`src/rtl/timer_arbiter_if.sv`:
```
// timer_arbiter_if: request/grant bundle shared by requesters (master) and the arbiter (slave)
//   req[3:0]        requester i wants or holds the countdown
//   req_value[19:0] 5-bit load value per requester at [5i+4:5i]
//   tick            decrement enable
//   grant[3:0]      one-hot owner, registered
//   done[3:0]       one-cycle expiry pulse to the owner
//   busy            countdown in use (RUN or DONE)
//   count[4:0]      current countdown value
interface timer_arbiter_if;
    logic [3:0]  req;
    logic [19:0] req_value;
    logic        tick;
    logic [3:0]  grant;
    logic [3:0]  done;
    logic        busy;
    logic [4:0]  count;
    modport master (output req, req_value, tick, input grant, done, busy, count);
    modport slave  (input req, req_value, tick, output grant, done, busy, count);
endinterface

```
`src/rtl/timer_arbiter.sv`:
```
// timer_arbiter: round-robin arbiter granting one shared 5-bit countdown to four requesters
//   clk    rising-edge clock
//   reset  synchronous active-high reset
//   bus    timer_arbiter_if.slave (req/req_value/tick in, grant/done/busy/count out)
module timer_arbiter (
    input logic          clk,
    input logic          reset,
    timer_arbiter_if.slave bus
);
    typedef enum logic [1:0] {IDLE, RUN, DONE} state_t;
    state_t     state, state_n;
    logic [1:0] owner, owner_n, ptr, ptr_n, win;
    logic [4:0] count_q, count_n, win_value;
    logic [3:0] grant_q, grant_n, done_q, done_n;
    // Scan downward so the last hit is the one closest to ptr.
    always_comb begin
        win = ptr;
        for (int k = 3; k >= 0; k--)
            if (bus.req[ptr + 2'(k)]) win = ptr + 2'(k);
        win_value = bus.req_value[5*win +: 5];
    end
    always_comb begin
        state_n = state;
        owner_n = owner;
        ptr_n   = ptr;
        count_n = count_q;
        grant_n = grant_q;
        done_n  = '0;
        case (state)
            IDLE: begin
                grant_n = '0;
                if (|bus.req) begin
                    owner_n = win;
                    count_n = win_value;
                    grant_n = 4'b1 << win;
                    state_n = (win_value != 5'd0) ? RUN : DONE;
                    done_n  = (win_value != 5'd0) ? 4'b0 : 4'b1 << win;
                end
            end
            RUN: begin
                // Losing the owner's request wins over any same-cycle tick or expiry.
                if (!bus.req[owner]) begin
                    state_n = IDLE;
                    grant_n = '0;
                    count_n = '0;
                    ptr_n   = owner + 2'd1;
                end else if (bus.tick) begin
                    count_n = (count_q > 5'd1) ? count_q - 5'd1 : 5'd0;
                    state_n = (count_q > 5'd1) ? RUN : DONE;
                    done_n  = (count_q > 5'd1) ? 4'b0 : grant_q;
                end
            end
            DONE: begin
                state_n = IDLE;
                grant_n = '0;
                ptr_n   = owner + 2'd1;
            end
            default: state_n = IDLE;
        endcase
    end
    always_ff @(posedge clk) begin
        if (reset) begin
            state   <= IDLE;
            owner   <= '0;
            ptr     <= '0;
            count_q <= '0;
            grant_q <= '0;
            done_q  <= '0;
        end else begin
            state   <= state_n;
            owner   <= owner_n;
            ptr     <= ptr_n;
            count_q <= count_n;
            grant_q <= grant_n;
            done_q  <= done_n;
        end
    end
    assign bus.grant = grant_q;
    assign bus.done  = done_q;
    assign bus.count = count_q;
    assign bus.busy  = (state != IDLE);
endmodule

```
`src/flat_wrapper.sv`:
```
// flat-port wrapper written by rule: the top's interface ports become plain ports
module timer_arbiter_flat 
  (clk, reset, bus_req, bus_req_value, bus_tick, bus_grant, bus_done, bus_busy, bus_count);
  timer_arbiter_if bus_i ();
  input logic clk;
  input logic reset;
  input wire logic [$bits(bus_i.req)-1:0] bus_req;
  input wire logic [$bits(bus_i.req_value)-1:0] bus_req_value;
  input wire logic [$bits(bus_i.tick)-1:0] bus_tick;
  output wire logic [$bits(bus_i.grant)-1:0] bus_grant;
  output wire logic [$bits(bus_i.done)-1:0] bus_done;
  output wire logic [$bits(bus_i.busy)-1:0] bus_busy;
  output wire logic [$bits(bus_i.count)-1:0] bus_count;
  assign bus_i.req = bus_req;
  assign bus_i.req_value = bus_req_value;
  assign bus_i.tick = bus_tick;
  assign bus_grant = bus_i.grant;
  assign bus_done = bus_i.done;
  assign bus_busy = bus_i.busy;
  assign bus_count = bus_i.count;
  timer_arbiter u_core (.clk(clk), .reset(reset), .bus(bus_i));
endmodule
```
`config.mk`:
```
export PLATFORM = asap7
export DESIGN_NAME = timer_arbiter_flat
export DESIGN_NICKNAME = d
export VERILOG_FILES = /design/src/rtl/timer_arbiter_if.sv /design/src/rtl/timer_arbiter.sv /design/src/flat_wrapper.sv
export SDC_FILE = /design/constraint.sdc
export NUM_CORES = 1
export LEC_CHECK = 0
export ABC_AREA = 0
export ABC_CLOCK_PERIOD_IN_PS = 1150
export BUFFER_PORTS_ARGS = -buffer_cell BUFx4_ASAP7_75t_R
export CAP_MARGIN = 0
export CORE_AREA = 1.2 1.2 9.8 10
export CORNER = WC
export DETAILED_ROUTE_END_ITERATION = 8
export DIE_AREA = 0 0 11 11.2
export SLEW_MARGIN = 20
export SYNTH_ARGS = -nofsm -noshare
export SYNTH_HDL_FRONTEND = slang
export SYNTH_SLANG_ARGS = --single-unit
```
`constraint.sdc`:
```
# times in ps, capacitances in fF
create_clock -name clk -period 1150 [get_ports clk]
set_input_delay 230 -clock clk [delete_from_list [all_inputs] [get_ports clk]]
set_output_delay 230 -clock clk [all_outputs]
set_load 1 [all_outputs]
```
# --- Yosys cells after proc, flatten, opt, wreduce, memory -nomap -nowiden ---
# Cells that the tools add are included.
# Widths: inputs -> output; s select.
totals:
  output_inout_bits: 14
  regBits: 19
  input_bits: 27
  elab_cells: 73
op_classes:
  n_eq_ne: 5
  multipliers: 1
  reduce_logical: 12
  n_mux: 36
  n_shift: 2
  n_lt_le_gt_ge: 6
  addsub: 5
ops:
  columns: ["operator", "count"]
  rows:
  - ["$mux 4", 7]
  - ["$mux 2", 10]
  - ["$mux 5", 4]
  - ["$shiftx 20x6->5", 1]
  - ["$lt 2x3->1 const B", 5]
  - ["$pmux 4 s3", 1]
  - ["$bmux 1 s2", 5]
  - ["$pmux 5 s2", 1]
  - ["$pmux 2 s2", 2]
  - ["$pmux 4 s2", 1]
  - ["$reduce_and 2->1", 4]
  - ["$reduce_bool 2->1", 3]
  - ["$gt 5x1->1 const B", 1]
  - ["$mul 3x2->5 const A", 1]
  - ["$mux 1", 5]
  - ["$reduce_bool 5->1", 1]
  - ["$sub 5x1->5 const B", 1]
  - ["$add 2x1->2 const B", 2]
  - ["$add 2x2->2 const B", 2]
  - ["$reduce_or 4->1", 1]
  - ["$shl 1x2->4 const A", 1]
  - ["$ne 3x3->1 const B", 1]
  - ["$reduce_and 3->1", 1]
  - ["$reduce_bool 3->1", 1]
  - ["other kinds (5)", 5]

# --- Longest topological paths before layout ---
# Gate-level depths: netlist of run 1.
logic_depth:
  ltp_word: 13
  depth_mapped: 9
  depth_no_buf: 7

# --- Least setup slack after synthesis of run 1 ---
# Ideal clock, no wire load.
synth_path:
  path_type: "input -> register"
  from: "in bus_req[0]"
  to: "reg u_core.done_q[0], in the netlist u_core.bus.done[0]"
  path_stages: 9
  path_slack_ps: 510.3
  setup_time_ps: 27.3
  n_path_buf: 2
  arrival_ps: 612.4
  required_time_ps: 1122.7
  cell_sequence: "OR3x1 OA211x2 BUFx6f OA21x2 AO221x1 AOI22x1 AND5x2 AO32x1 BUFx3"
synth_between:
  elab_chain_len: 12
  elab_cells_between_ends: 23
  cone_classes: "mul: 1; shift: 2; mux: 18; reduce/logical: 2"
synth_lines:
  columns: ["item", "line_no", "rtl"]
  rows:
  - ["start, declared", "flat_wrapper.sv:7", "input wire logic [$bits(bus_i.req)-1:0] bus_req;"]
  - ["$bmux 1 s2", "timer_arbiter.sv:19", "if (bus.req[ptr + 2'(k)]) win = ptr + 2'(k);"]
  - ["$mux 1 (implied by the code)", "timer_arbiter.sv:19", null]
  - ["$mux 2 (4 in a row)", "timer_arbiter.sv:19", null]
  - ["$mul 3x2->5", "timer_arbiter.sv:20", "win_value = bus.req_value[5*win +: 5];"]
  - ["$shiftx 20x6->5", "timer_arbiter.sv:20", null]
  - ["$reduce_bool 5->1", "timer_arbiter.sv:37", "done_n = (win_value != 5'd0) ? 4'b0 : 4'b1 << win;"]
  - ["$mux 4", "timer_arbiter.sv:37", null]
  - ["$mux 4", "timer_arbiter.sv:32", "if (|bus.req) begin"]
  - ["$pmux 4 s2 *", "timer_arbiter.sv:29", "case (state)"]
  - ["end signal, assigned", "timer_arbiter.sv:75", "done_q <= done_n;"]
  - ["end, declared", "timer_arbiter.sv:14", "logic [3:0] grant_q, grant_n, done_q, done_n;"]
# Every way passes the cells marked *; elsewhere a longest branch is shown, timed or not. The select of a mux whose other input is x is not followed.
# A chain may end at the register's enable or synchronous reset.

# --- Worst setup path in the final report of run 1 ---
layout_path:
  from: "in bus_req[1]"
  to: "reg u_core.done_q[0], in the netlist u_core.bus.done[0]"
# The elaborated chain is that of the path after synthesis.

==> results of run 1 <==
==> where the power goes <==
part           switching [uW]  total, uW  leakage [uW]  internal [uW]
registers                4.10       25.0        0.0514           20.8
clock network            4.84       9.80       0.00707           4.95
logic                    19.8       42.8         0.251           22.7
==> critical path: cells and delay by family <==
kind | cells | cell delay (ps)
buffers and inverters | 1 | 43
AOI/OAI and AO/OA | 4 | 233
and+or+nand+nor | 3 | 188
==> cells by family (layout without fill, tap and decap cells) <==
logic type                after synthesis  after routing
AOI/OAI and AO/OA                      67             67
DFF                                    19             19
buffers and inverters                  40             70
and+or+nand+nor                        49             49
xor gates and xnor gates                2              2
==> layout make-up <==
class	instances	area share
clock buffers	4	0.0161
inverters	26	0.0434
multi-input cells	118	0.502
flip-flops and latches	19	0.212
well taps	64	0.0713
repair buffers	40	0.156
==> through the flow <==
stage	worst slack, ps	util	total power (uW)	hold WS, ps	cell area (um^2)
final	521	0.355	77.6	101	26.2
after global routing	508	0.355	81.3	106	26.2
after CTS	524	0.355	78.1	102	26.2
after detailed placement	445	0.349	68.7	102	25.8
after global placement	450	0.349	68.9	102	25.8
after floorplan	510	-	61.9	95.7	21.2
==> synth_stat cells <==
cell type and count:
AND2x2_ASAP7_75t_R 6, AND3x1_ASAP7_75t_R 3, AND4x2_ASAP7_75t_R 2, AND5x1_ASAP7_75t_R 3, AND5x2_ASAP7_75t_R 1, AO211x2_ASAP7_75t_R 2, AO21x1_ASAP7_75t_R 7, AO221x1_ASAP7_75t_R 5
AO221x2_ASAP7_75t_R 2, AO22x1_ASAP7_75t_R 2, AO32x1_ASAP7_75t_R 4, AOI211x1_ASAP7_75t_R 3, AOI21x1_ASAP7_75t_R 3, AOI221x1_ASAP7_75t_R 1, AOI22x1_ASAP7_75t_R 1, BUFx2_ASAP7_75t_R 5
BUFx3_ASAP7_75t_R 4, BUFx4f_ASAP7_75t_R 1, BUFx5_ASAP7_75t_R 2, BUFx6f_ASAP7_75t_R 2, DFFHQNx1_ASAP7_75t_R 19, INVx1_ASAP7_75t_R 26, NAND2x1_ASAP7_75t_R 12, NOR2x1_ASAP7_75t_R 7
OA211x2_ASAP7_75t_R 8, OA21x2_ASAP7_75t_R 22, OA33x2_ASAP7_75t_R 1, OAI21x1_ASAP7_75t_R 5, OAI22x1_ASAP7_75t_R 1, OR2x2_ASAP7_75t_R 5, OR2x4_ASAP7_75t_R 1, OR3x1_ASAP7_75t_R 8
OR4x1_ASAP7_75t_R 1, XNOR2x2_ASAP7_75t_R 1, XOR2x2_ASAP7_75t_R 1
==> routing by layer <==
metal  GRT usage  vias to the layer above  part of all wire
M7             0                        -                 0
M2         0.106                      845              0.41
M6             0                        0                 0
M5        0.0153                        0             0.031
M3        0.0889                       94              0.46
M4        0.0178                       17              0.10
M1             -                      690                 -
==> state kept, by name, summed over array words and instances, names as in the netlist <==
name,flops
u_core.bus.count,5
u_core.owner,2
u_core.ptr,2
u_core.bus.done,4
u_core.state,2
u_core.bus.grant,4
==> worst min path at each step <==
stage | depth (start not counted) | end | slack, ps
after global placement | 1 | u_core.bus.count[2]$_SDFFE_PP0P_ | 102
after global routing | 2 | u_core.bus.grant[0]$_SDFFE_PP0P_ | 106
after floorplan | 1 | u_core.bus.count[2]$_SDFFE_PP0P_ | 96
after detailed placement | 2 | u_core.bus.grant[1]$_SDFFE_PP0P_ | 102
after CTS | 1 | u_core.bus.count[2]$_SDFFE_PP0P_ | 102
final | 1 | u_core.bus.count[2]$_SDFFE_PP0P_ | 101
==> impl_metrics.sql, run 1 <==
INSERT INTO impl_metrics (metric_group, metric, value, unit) VALUES
('run_status', 'status', 'finished, final reports clean', ''),
('sta', 'final_critical_path_time_including_i_o_delays_and_setup', '629', 'ps'),
('global_route', 'grt_pass1_wl', '748', 'um'),
('synthesis', 'synth_compound_gate_area_share', '0.384', ''),
('die', 'coreArea', '73.7', 'um^2'),
('die', 'die_w', '11', 'um'),
('routing', 'antenna_left', '0', ''),
('routing', 'route.detailed.drc', '0', ''),
('synthesis', 'library_cell_with_the_largest_summed_area_after_synthesis', 'DFFHQNx1_ASAP7_75t_R', ''),
('critical_path', 'critical_path.startpoint', 'bus_req[1]', ''),
('sta', 'timing_max_transition_violations_final', '0', ''),
('cells_and_area', 'layout_commonest_cell', 'BUFx4_ASAP7_75t_R', ''),
('routing', 'detailroute.wirelength.m3', '209', 'um'),
('sta', 'setup_viol', '0', ''),
('sta', 'timing_hold_violations_final', '0', ''),
('clock_network', 'cts.reportedPaths.clkPinSlew', '52', 'ps'),
('sta', 'worst-slew-pin-transition', '155', 'ps'),
('clock_network', 'clk_root_buffer_cell', 'BUFx2_ASAP7_75t_R', ''),
('clock_network', 'hold_buffers', '0', ''),
('clock_network', 'cts-buffers-inserted', '3', ''),
('critical_path', 'worst_path_max_delay_cell', 'NOR2x1_ASAP7_75t_R', ''),
('clock_network', 'postCtsSetupBuffers', '0', ''),
('placement', 'detailed_place_hpwl', '383', 'um'),
('cells_and_area', 'final_cell_mix', 'BUFx4_ASAP7_75t_R, INVx1_ASAP7_75t_R, OA21x2_ASAP7_75t_R', ''),
('synthesis', 'post_synth_main_area_contributors', 'DFFHQNx1_ASAP7_75t_R, OA21x2_ASAP7_75t_R, INVx1_ASAP7_75t_R', ''),
('critical_path', 'critical_path_class', 'in2reg', ''),
('cells_and_area', 'final-instance-count-excl-fill', '271', ''),
('synthesis', 'synth_xor_xnor_area_share', '0.0152', ''),
('cells_and_area', 'layout.nets', '235', ''),
('clock_network', 'cts_tree', 'done', ''),
('routing', 'drt_wl_cell', '1.69', 'um'),
('global_route', 'global_route.usage.total', '0.0468', ''),
('synthesis', 'synth_adder_area_share', '0', ''),
('sta', 'grt_setup_unrepaired', 'false', ''),
('cells_and_area', 'fill_cell_count', '393', ''),
('routing', 'num_vias', '1646', ''),
('sta', 'post-route-period-util', '0.547', ''),
('flow_run', 'max_cap_violations', '0', ''),
('power_and_ir_drop', 'power_density', '2960', 'nW/um^2'),
('synthesis', 'sequential_area_share_after_synthesis', '0.262', ''),
('critical_path', 'worstReg2RegEnd', 'u_core.bus.done[0]$_SDFF_PP0_', ''),
('hold_path', 'hp-start', 'u_core.bus.count[2]$_SDFFE_PP0P_', ''),
('synthesis', 'syn_area', '21.2', 'um^2'),
('routing', 'm4WireLength', '48', 'um'),
('synthesis', 'synth_warnings', '1', ''),
('synthesis', 'synth.distinct_cells', '35', ''),
('clock_network', 'cts_max_path_buffers', '2', ''),
('synthesis', 'yosys.area.top_type_share', '0.262', ''),
('critical_path', 'reg2reg_from', 'u_core.ptr[1]$_SDFFE_PP0P_', ''),
('global_route', 'grt.overflow.total', '0', ''),
('sta', 'fmaxAchievable', '1.59', 'GHz'),
('critical_path', 'critical_path.cell_chain', 'BUFx4 > OR3x1 > OA211x2 > NOR2x1 > AO221x2 > OAI21x1 > AND5x2 > AO32x1', ''),
('cells_and_area', 'post_route_cells_drive_above_1_share', '0.464', ''),
('synthesis', 'synth_seq_cells', '19', ''),
('critical_path', 'critical_path.max_stage_delay', '87', 'ps'),
('critical_path', 'crit_path_max_fanout', '15', ''),
('synthesis', 'largest_family_of_logic_cells_by_synthesized_area', 'compound AO/OA/AOI/OAI gates', ''),
('synthesis', 'synth-simple-area-share', '0.221', ''),
('placement', 'finalWeightedCongestion', '0.518', ''),
('cells_and_area', 'sequential_cell_area', '5.54', 'um^2'),
('die', 'row_count', '32', ''),
('clock_network', 'ctsResizeCount', '0', ''),
('cells_and_area', 'n_antenna_cell', '0', ''),
('placement', 'io_buffer_count', '40', ''),
('clock_network', 'htreeDepth', '1', ''),
('power_and_ir_drop', 'peakVddDrop', '0.705', 'mV'),
('critical_path', 'timing.critical_path.required', '1217', 'ps'),
('routing', 'drt_pre_antenna_iters', '4', ''),
('routing', 'wire_length_on_m2', '186', 'um'),
('routing', 'drtIter0Drc', '50', ''),
('power_and_ir_drop', 'cellLeakagePower', '0.309', 'uW');
No activity file was read; power rests on OpenSTA's default activity.
==> inputs of run 2 (changes only) <==
Settings changed: ABC_CLOCK_PERIOD_IN_PS 1150 to 610.
Clock period 1150 ps to 610 ps, I/O delays scaled along.
==> run 2 against run 1 <==
Routed wire length fell by 2.6%. Final cell count rose by 0.74%. Power rose by 90%. Worst setup slack got worse by 430 ps. Sequential power rose by 88%. Non-clock buffer count rose by 2. Design area rose by 0.56%. Clock skew rose by 1.4 ps. Global-route usage fell by 0.17 points. Clock power rose by 94%. Critical endpoint unchanged. Largest cell class unchanged. Largest power group unchanged. Highest routed layer unchanged.
==> impl_metrics.sql, run 2 (synthesized netlist as in run 1, its figures left out) <==
INSERT INTO impl_metrics (metric_group, metric, value, unit) VALUES
('run_status', 'status', 'finished, final reports clean', ''),
('die', 'die_h', '11.2', 'um'),
('cells_and_area', 'max_reg_flops', '5', ''),
('global_route', 'm3_resource_use_gr', '0.0866', ''),
('sta', 'timing.clock.skew', '7.15', 'ps'),
('power_and_ir_drop', 'peakVddDrop', '1.26', 'mV'),
('critical_path', 'critical_path_class', 'reg2reg', ''),
('die', 'top_level_ports', '41', ''),
('routing', 'route.detailed.drc', '0', ''),
('cells_and_area', 'area_growth_from_synthesis_to_layout', '24.4', '%'),
('placement', 'finalWeightedCongestion', '0.525', ''),
('clock_network', 'tritoncts_num_sinks', '19', ''),
('sta', 'grt_setup_unrepaired', 'false', ''),
('cells_and_area', 'layout.nets', '237', ''),
('global_route', 'grt_pass1_wl', '737', 'um'),
('clock_network', 'worst_skew_pair.late_latency', '70', 'ps'),
('routing', 'via_per_instance_ratio', '6.00', ''),
('sta', 'final_worst_setup_slack', '88.1', 'ps'),
('cells_and_area', 'layout_commonest_cell', 'BUFx4_ASAP7_75t_R', ''),
('clock_network', 'clk_root_buffer_cell', 'BUFx2_ASAP7_75t_R', ''),
('global_route', 'grt_start_max_net_pins', '13', ''),
('placement', 'io_buffer_count', '40', ''),
('die', 'start_util', '0.287', ''),
('clock_network', 'cts_max_path_buffers', '2', ''),
('critical_path', 'depth_of_the_critical_timing_path_with_buffers_and_inverters_included', '7', ''),
('die', 'die_w', '11', 'um'),
('sta', 'final.setup.tns', '0', 'ps'),
('clock_network', 'htreeDepth', '1', ''),
('critical_path', 'critical_path_buf_inv_count', '0', ''),
('critical_path', 'critical_path.max_stage_delay', '117', 'ps'),
('critical_path', 'crit_path_max_fanout', '12', ''),
('flow_run', 'max_cap_violations', '0', ''),
('critical_path', 'worst_path_max_delay_cell', 'DFFHQNx1_ASAP7_75t_R', ''),
('routing', 'drt_wl_cell', '1.64', 'um'),
('clock_network', 'cts_tree', 'done', ''),
('power_and_ir_drop', 'power_density', '5590', 'nW/um^2'),
('global_route', 'global_route.usage.total', '0.0451', ''),
('sta', 'final_critical_path_time_including_i_o_delays_and_setup', '522', 'ps'),
('power_and_ir_drop', 'cellLeakagePower', '0.312', 'uW'),
('routing', 'num_vias', '1638', ''),
('cells_and_area', 'final_cell_mix', 'BUFx4_ASAP7_75t_R, INVx1_ASAP7_75t_R, OA21x2_ASAP7_75t_R', ''),
('routing', 'drt_pre_antenna_iters', '4', ''),
('critical_path', 'cp_data_arrival_time', '572', 'ps'),
('routing', 'antenna_left', '0', ''),
('clock_network', 'cts.reportedPaths.clkPinSlew', '57', 'ps'),
('die', 'coreArea', '73.7', 'um^2'),
('die', 'row_count', '32', ''),
('cells_and_area', 'post_route_cells_drive_above_1_share', '0.469', ''),
('sta', 'worst-slew-pin-transition', '108', 'ps'),
('global_route', 'm2_grt_util', '0.0992', ''),
('clock_network', 'cts-buffers-inserted', '3', ''),
('sta', 'timing_max_transition_violations_final', '0', ''),
('global_route', 'grt.m4_usage', '0.0187', ''),
('critical_path', 'critical_path.cell_chain', 'NAND2x1 > OA211x2 > NOR2x1 > AO221x2 > AOI22x1 > AND5x2 > AO32x1', ''),
('routing', 'wire_length_reported_by_the_detailed_router', '447', 'um'),
('sta', 'setup_viol', '0', ''),
('critical_path', 'cpLargestDelayFamily', 'compound AO/OA/AOI/OAI gates', ''),
('placement', 'place_ws', '42.5', 'ps'),
('critical_path', 'rr_worst_depth', '7', ''),
('sta', 'fmaxAchievable', '1.92', 'GHz'),
('sta', 'timing.max_slew.rel_slack', '0.662', ''),
('cells_and_area', 'n_antenna_cell', '0', ''),
('routing', 'drtIter0Drc', '35', ''),
('hold_path', 'worst_hold_path_type', 'in2reg', ''),
('critical_path', 'worst_setup_path_start_kind', 'flop', ''),
('hold_path', 'worstHoldPathCells', '2', ''),
('sta', 'post-route-period-util', '0.856', ''),
('die', 'fp.dieArea', '123', 'um^2'),
('clock_network', 'postCtsSetupBuffers', '0', ''),
('sta', 'timing_hold_violations_final', '0', ''),
('global_route', 'grt.overflow.total', '0', ''),
('clock_network', 'hold_buffers', '0', ''),
('critical_path', 'critical_path_endpoint_category', 'flop', ''),
('global_route', 'via_count_of_the_first_global_routing_pass', '1575', ''),
('clock_network', 'ctsResizeCount', '0', ''),
('critical_path', 'timing.critical_path.required', '660', 'ps'),
('global_route', 'busiest_layer', 'M2', ''),
('placement', 'detailed_place_hpwl', '375', 'um');
## run 2: metal layers
layer,vias to the layer above,routed length (um)
M1,694,-
M2,850,188
M3,74,203
M4,20,38
M5,0,17
M6,0,0
M7,-,0
## run 2: worst paths after layout
kind                                                        from                               end  slack (ps)
worst max-delay path                  u_core.ptr[1]$_SDFFE_PP0P_     u_core.bus.done[0]$_SDFF_PP0_          88
worst min-delay path                                       reset      u_core.owner[0]$_SDFFE_PP0P_          80
worst max register to register        u_core.ptr[1]$_SDFFE_PP0P_     u_core.bus.done[0]$_SDFF_PP0_          88
worst min register to register  u_core.bus.count[2]$_SDFFE_PP0P_  u_core.bus.count[2]$_SDFFE_PP0P_         101
## run 2: stage by stage
stage	util	power [uW]	instance area, um^2	hold slack, ps	cells
floorplan	-	116	21.2	95.7	177
global placement	0.351	130	25.9	102	269
detailed placement	0.351	130	25.9	101	269
CTS	0.357	148	26.3	80.4	273
global route	0.357	154	26.3	78.9	273
finish	0.357	147	26.3	79.7	273
## run 2: where the power goes
group          internal, uW  switching (uW)
Combinational          43.5            37.3
Clock                  9.35            9.60
Sequential             39.2            7.77
Total                  92.1            54.7
## run 2: layout make-up
class                   count  area [um^2]
clock buffers               4        0.423
fillers                   374         47.4
inverters                  26         1.14
multi-input cells         118         13.1
flip-flops and latches     19         5.54
well taps                  64         1.87
repair buffers             42         4.23
==> inputs of run 3 (changes only) <==
Settings changed: MAX_ROUTING_LAYER from default to M5.
==> run 3 against run 2 <==
Clock skew is 0.98 ps lower. Sequential cell count stayed put. Sequential power hardly changed. Die area stayed put.
==> impl_metrics.sql, run 3 (synthesized netlist as in run 1, its figures left out) <==
INSERT INTO impl_metrics (metric_group, metric, value, unit) VALUES
('run_status', 'status', 'finished, final reports clean', ''),
('die', 'die_w', '11', 'um'),
('clock_network', 'cts.reportedPaths.clkPinSlew', '55', 'ps'),
('global_route', 'via_count_of_the_first_global_routing_pass', '1588', ''),
('global_route', 'grt_pass1_wl', '720', 'um'),
('die', 'start_util', '0.287', ''),
('sta', 'whs', '82.1', 'ps'),
('sta', 'timing.max_slew.rel_slack', '0.660', ''),
('cells_and_area', 'post_route_cells_drive_above_1_share', '0.469', ''),
('critical_path', 'cp_data_arrival_time', '572', 'ps'),
('power_and_ir_drop', 'power_density', '5580', 'nW/um^2'),
('power_and_ir_drop', 'p_clk_frac', '0.128', ''),
('sta', 'timing_hold_violations_final', '0', ''),
('routing', 'drtIter0Drc', '24', ''),
('power_and_ir_drop', 'combPwrFrac', '0.552', ''),
('sta', 'final_critical_path_time_including_i_o_delays_and_setup', '522', 'ps'),
('sta', 'final.setup.tns', '0', 'ps'),
('power_and_ir_drop', 'internal_power', '92.1', 'uW'),
('routing', 'via_per_instance_ratio', '5.90', ''),
('die', 'coreArea', '73.7', 'um^2'),
('clock_network', 'hold_buffers', '0', ''),
('sta', 'timing.clock.skew', '6.16', 'ps'),
('cells_and_area', 'layout_commonest_cell', 'BUFx4_ASAP7_75t_R', ''),
('critical_path', 'worst_setup_path_start_kind', 'flop', ''),
('clock_network', 'tritoncts_num_sinks', '19', ''),
('clock_network', 'postCtsSetupBuffers', '0', ''),
('critical_path', 'rr_worst_depth', '7', ''),
('critical_path', 'critical_path.cell_chain', 'NAND2x1 > OA211x2 > NOR2x1 > AO221x2 > AOI22x1 > AND5x2 > AO32x1', ''),
('cells_and_area', 'final-instance-count-excl-fill', '273', ''),
('hold_path', 'worstHoldPathCells', '2', ''),
('sta', 'timing_max_transition_violations_final', '0', ''),
('clock_network', 'cts-buffers-inserted', '3', ''),
('clock_network', 'clk_root_buffer_cell', 'BUFx2_ASAP7_75t_R', ''),
('routing', 'wire_length_reported_by_the_detailed_router', '440', 'um'),
('sta', 'post-route-period-util', '0.856', ''),
('routing', 'num_vias', '1611', ''),
('cells_and_area', 'final_core_util', '0.357', ''),
('clock_network', 'htreeDepth', '1', ''),
('power_and_ir_drop', 'sw_frac_of_total', '0.372', ''),
('sta', 'setup_viol', '0', ''),
('routing', 'drt_wl_cell', '1.61', 'um'),
('power_and_ir_drop', 'sequentialPowerShare', '0.320', ''),
('global_route', 'global_route.usage.total', '0.0583', ''),
('cells_and_area', 'area_growth_from_synthesis_to_layout', '24.4', '%'),
('sta', 'grt_setup_unrepaired', 'false', ''),
('clock_network', 'ctsResizeCount', '0', ''),
('clock_network', 'worst_skew_pair.late_latency', '70', 'ps'),
('critical_path', 'timing.critical_path.required', '660', 'ps'),
('routing', 'drt_pre_antenna_iters', '2', ''),
('clock_network', 'cts_tree', 'done', ''),
('placement', 'io_buffer_count', '40', ''),
('placement', 'post-place-cells', '269', ''),
('cells_and_area', 'n_antenna_cell', '0', ''),
('critical_path', 'critical_path_endpoint_category', 'flop', ''),
('die', 'fp.dieArea', '123', 'um^2'),
('power_and_ir_drop', 'totalPowerFinal', '147', 'uW'),
('power_and_ir_drop', 'peakVddDrop', '1.25', 'mV'),
('cells_and_area', 'max_reg_flops', '5', ''),
('power_and_ir_drop', 'cellLeakagePower', '0.312', 'uW'),
('routing', 'route.detailed.drc', '0', ''),
('sta', 'worst-slew-pin-transition', '109', 'ps'),
('power_and_ir_drop', 'power.net_switching', '54.6', 'uW'),
('placement', 'detailed_place_hpwl', '379', 'um'),
('global_route', 'grt_start_max_net_pins', '13', ''),
('die', 'row_count', '32', ''),
('sta', 'fmaxAchievable', '1.92', 'GHz'),
('cells_and_area', 'final_cell_mix', 'BUFx4_ASAP7_75t_R, INVx1_ASAP7_75t_R, OA21x2_ASAP7_75t_R', ''),
('critical_path', 'crit_path_max_fanout', '12', ''),
('critical_path', 'worst_path_max_delay_cell', 'DFFHQNx1_ASAP7_75t_R', ''),
('die', 'die_h', '11.2', 'um'),
('global_route', 'grt.overflow.total', '0', ''),
('flow_run', 'max_cap_violations', '0', ''),
('cells_and_area', 'layout.nets', '237', ''),
('routing', 'antenna_left', '0', ''),
('die', 'top_level_ports', '41', ''),
('hold_path', 'worst_hold_path_type', 'in2reg', ''),
('placement', 'finalWeightedCongestion', '0.582', ''),
('critical_path', 'critical_path_class', 'reg2reg', ''),
('clock_network', 'cts_max_path_buffers', '2', ''),
('critical_path', 'critical_path.max_stage_delay', '117', 'ps');
[run 3: cell counts in the layout (fill, tap and decap cells not counted)]
No cell type changed its count.
[run 3: per-layer routing]
| layer | vias up | routed length (um) | GRT usage |
|---|---|---|---|
| M1 | 694 | - | - |
| M2 | 834 | 208 | 0.109 |
| M3 | 65 | 201 | 0.0848 |
| M4 | 18 | 15 | 0.00840 |
| M5 | 0 | 14 | 0.0153 |
| M6 | 0 | 0 | - |
| M7 | - | 0 | - |
[run 3: worst paths after layout]
path	from	end	slack (ps)
setup / recovery	u_core.ptr[1]$_SDFFE_PP0P_	u_core.bus.done[0]$_SDFF_PP0_	88
hold / removal	reset	u_core.bus.grant[0]$_SDFFE_PP0P_	82
setup reg to reg	u_core.ptr[1]$_SDFFE_PP0P_	u_core.bus.done[0]$_SDFF_PP0_	88
hold reg to reg	u_core.bus.grant[1]$_SDFFE_PP0P_	u_core.bus.grant[1]$_SDFFE_PP0P_	102
[run 3: critical path, delay by kind of cell (launching register included)]
kind / cells / cell delay, ps
AOI/OAI and AO/OA: 4 / 215
DFF: 1 / 117
and+or+nand+nor: 3 / 168
[run 3: power by group through the flow]
stage          sequential (uW)  combinational (uW)  clock [uW]
2_1_floorplan             46.9                69.6           0
4_1_cts                   47.2                81.9        19.1
5_1_grt                   47.8                85.7        20.0
3_3_place_gp              48.5                81.8           0
6_report                  47.1                81.1        18.8
3_5_place_dp              48.4                81.7           0
[run 3: cell type report]
class,instances,area [um^2]
Clock buffer,4,0.423
Fill cell,396,47.4
Inverter,26,1.14
Multi-Input combinational cell,118,13.1
Tap cell,64,1.87
Timing Repair Buffer,42,4.23
Sequential cell,19,5.54
[run 3: metrics by stage]
| step | setup WS [ps] | instance area, um^2 |
|---|---|---|
| 3_3_place_gp | 44.9 | 25.9 |
| 5_1_grt | 64.4 | 26.3 |
| 6_report | 87.9 | 26.3 |
| 4_1_cts | 87.6 | 26.3 |
| 2_1_floorplan | 78.3 | 21.2 |
| 3_5_place_dp | 43.1 | 25.9 |
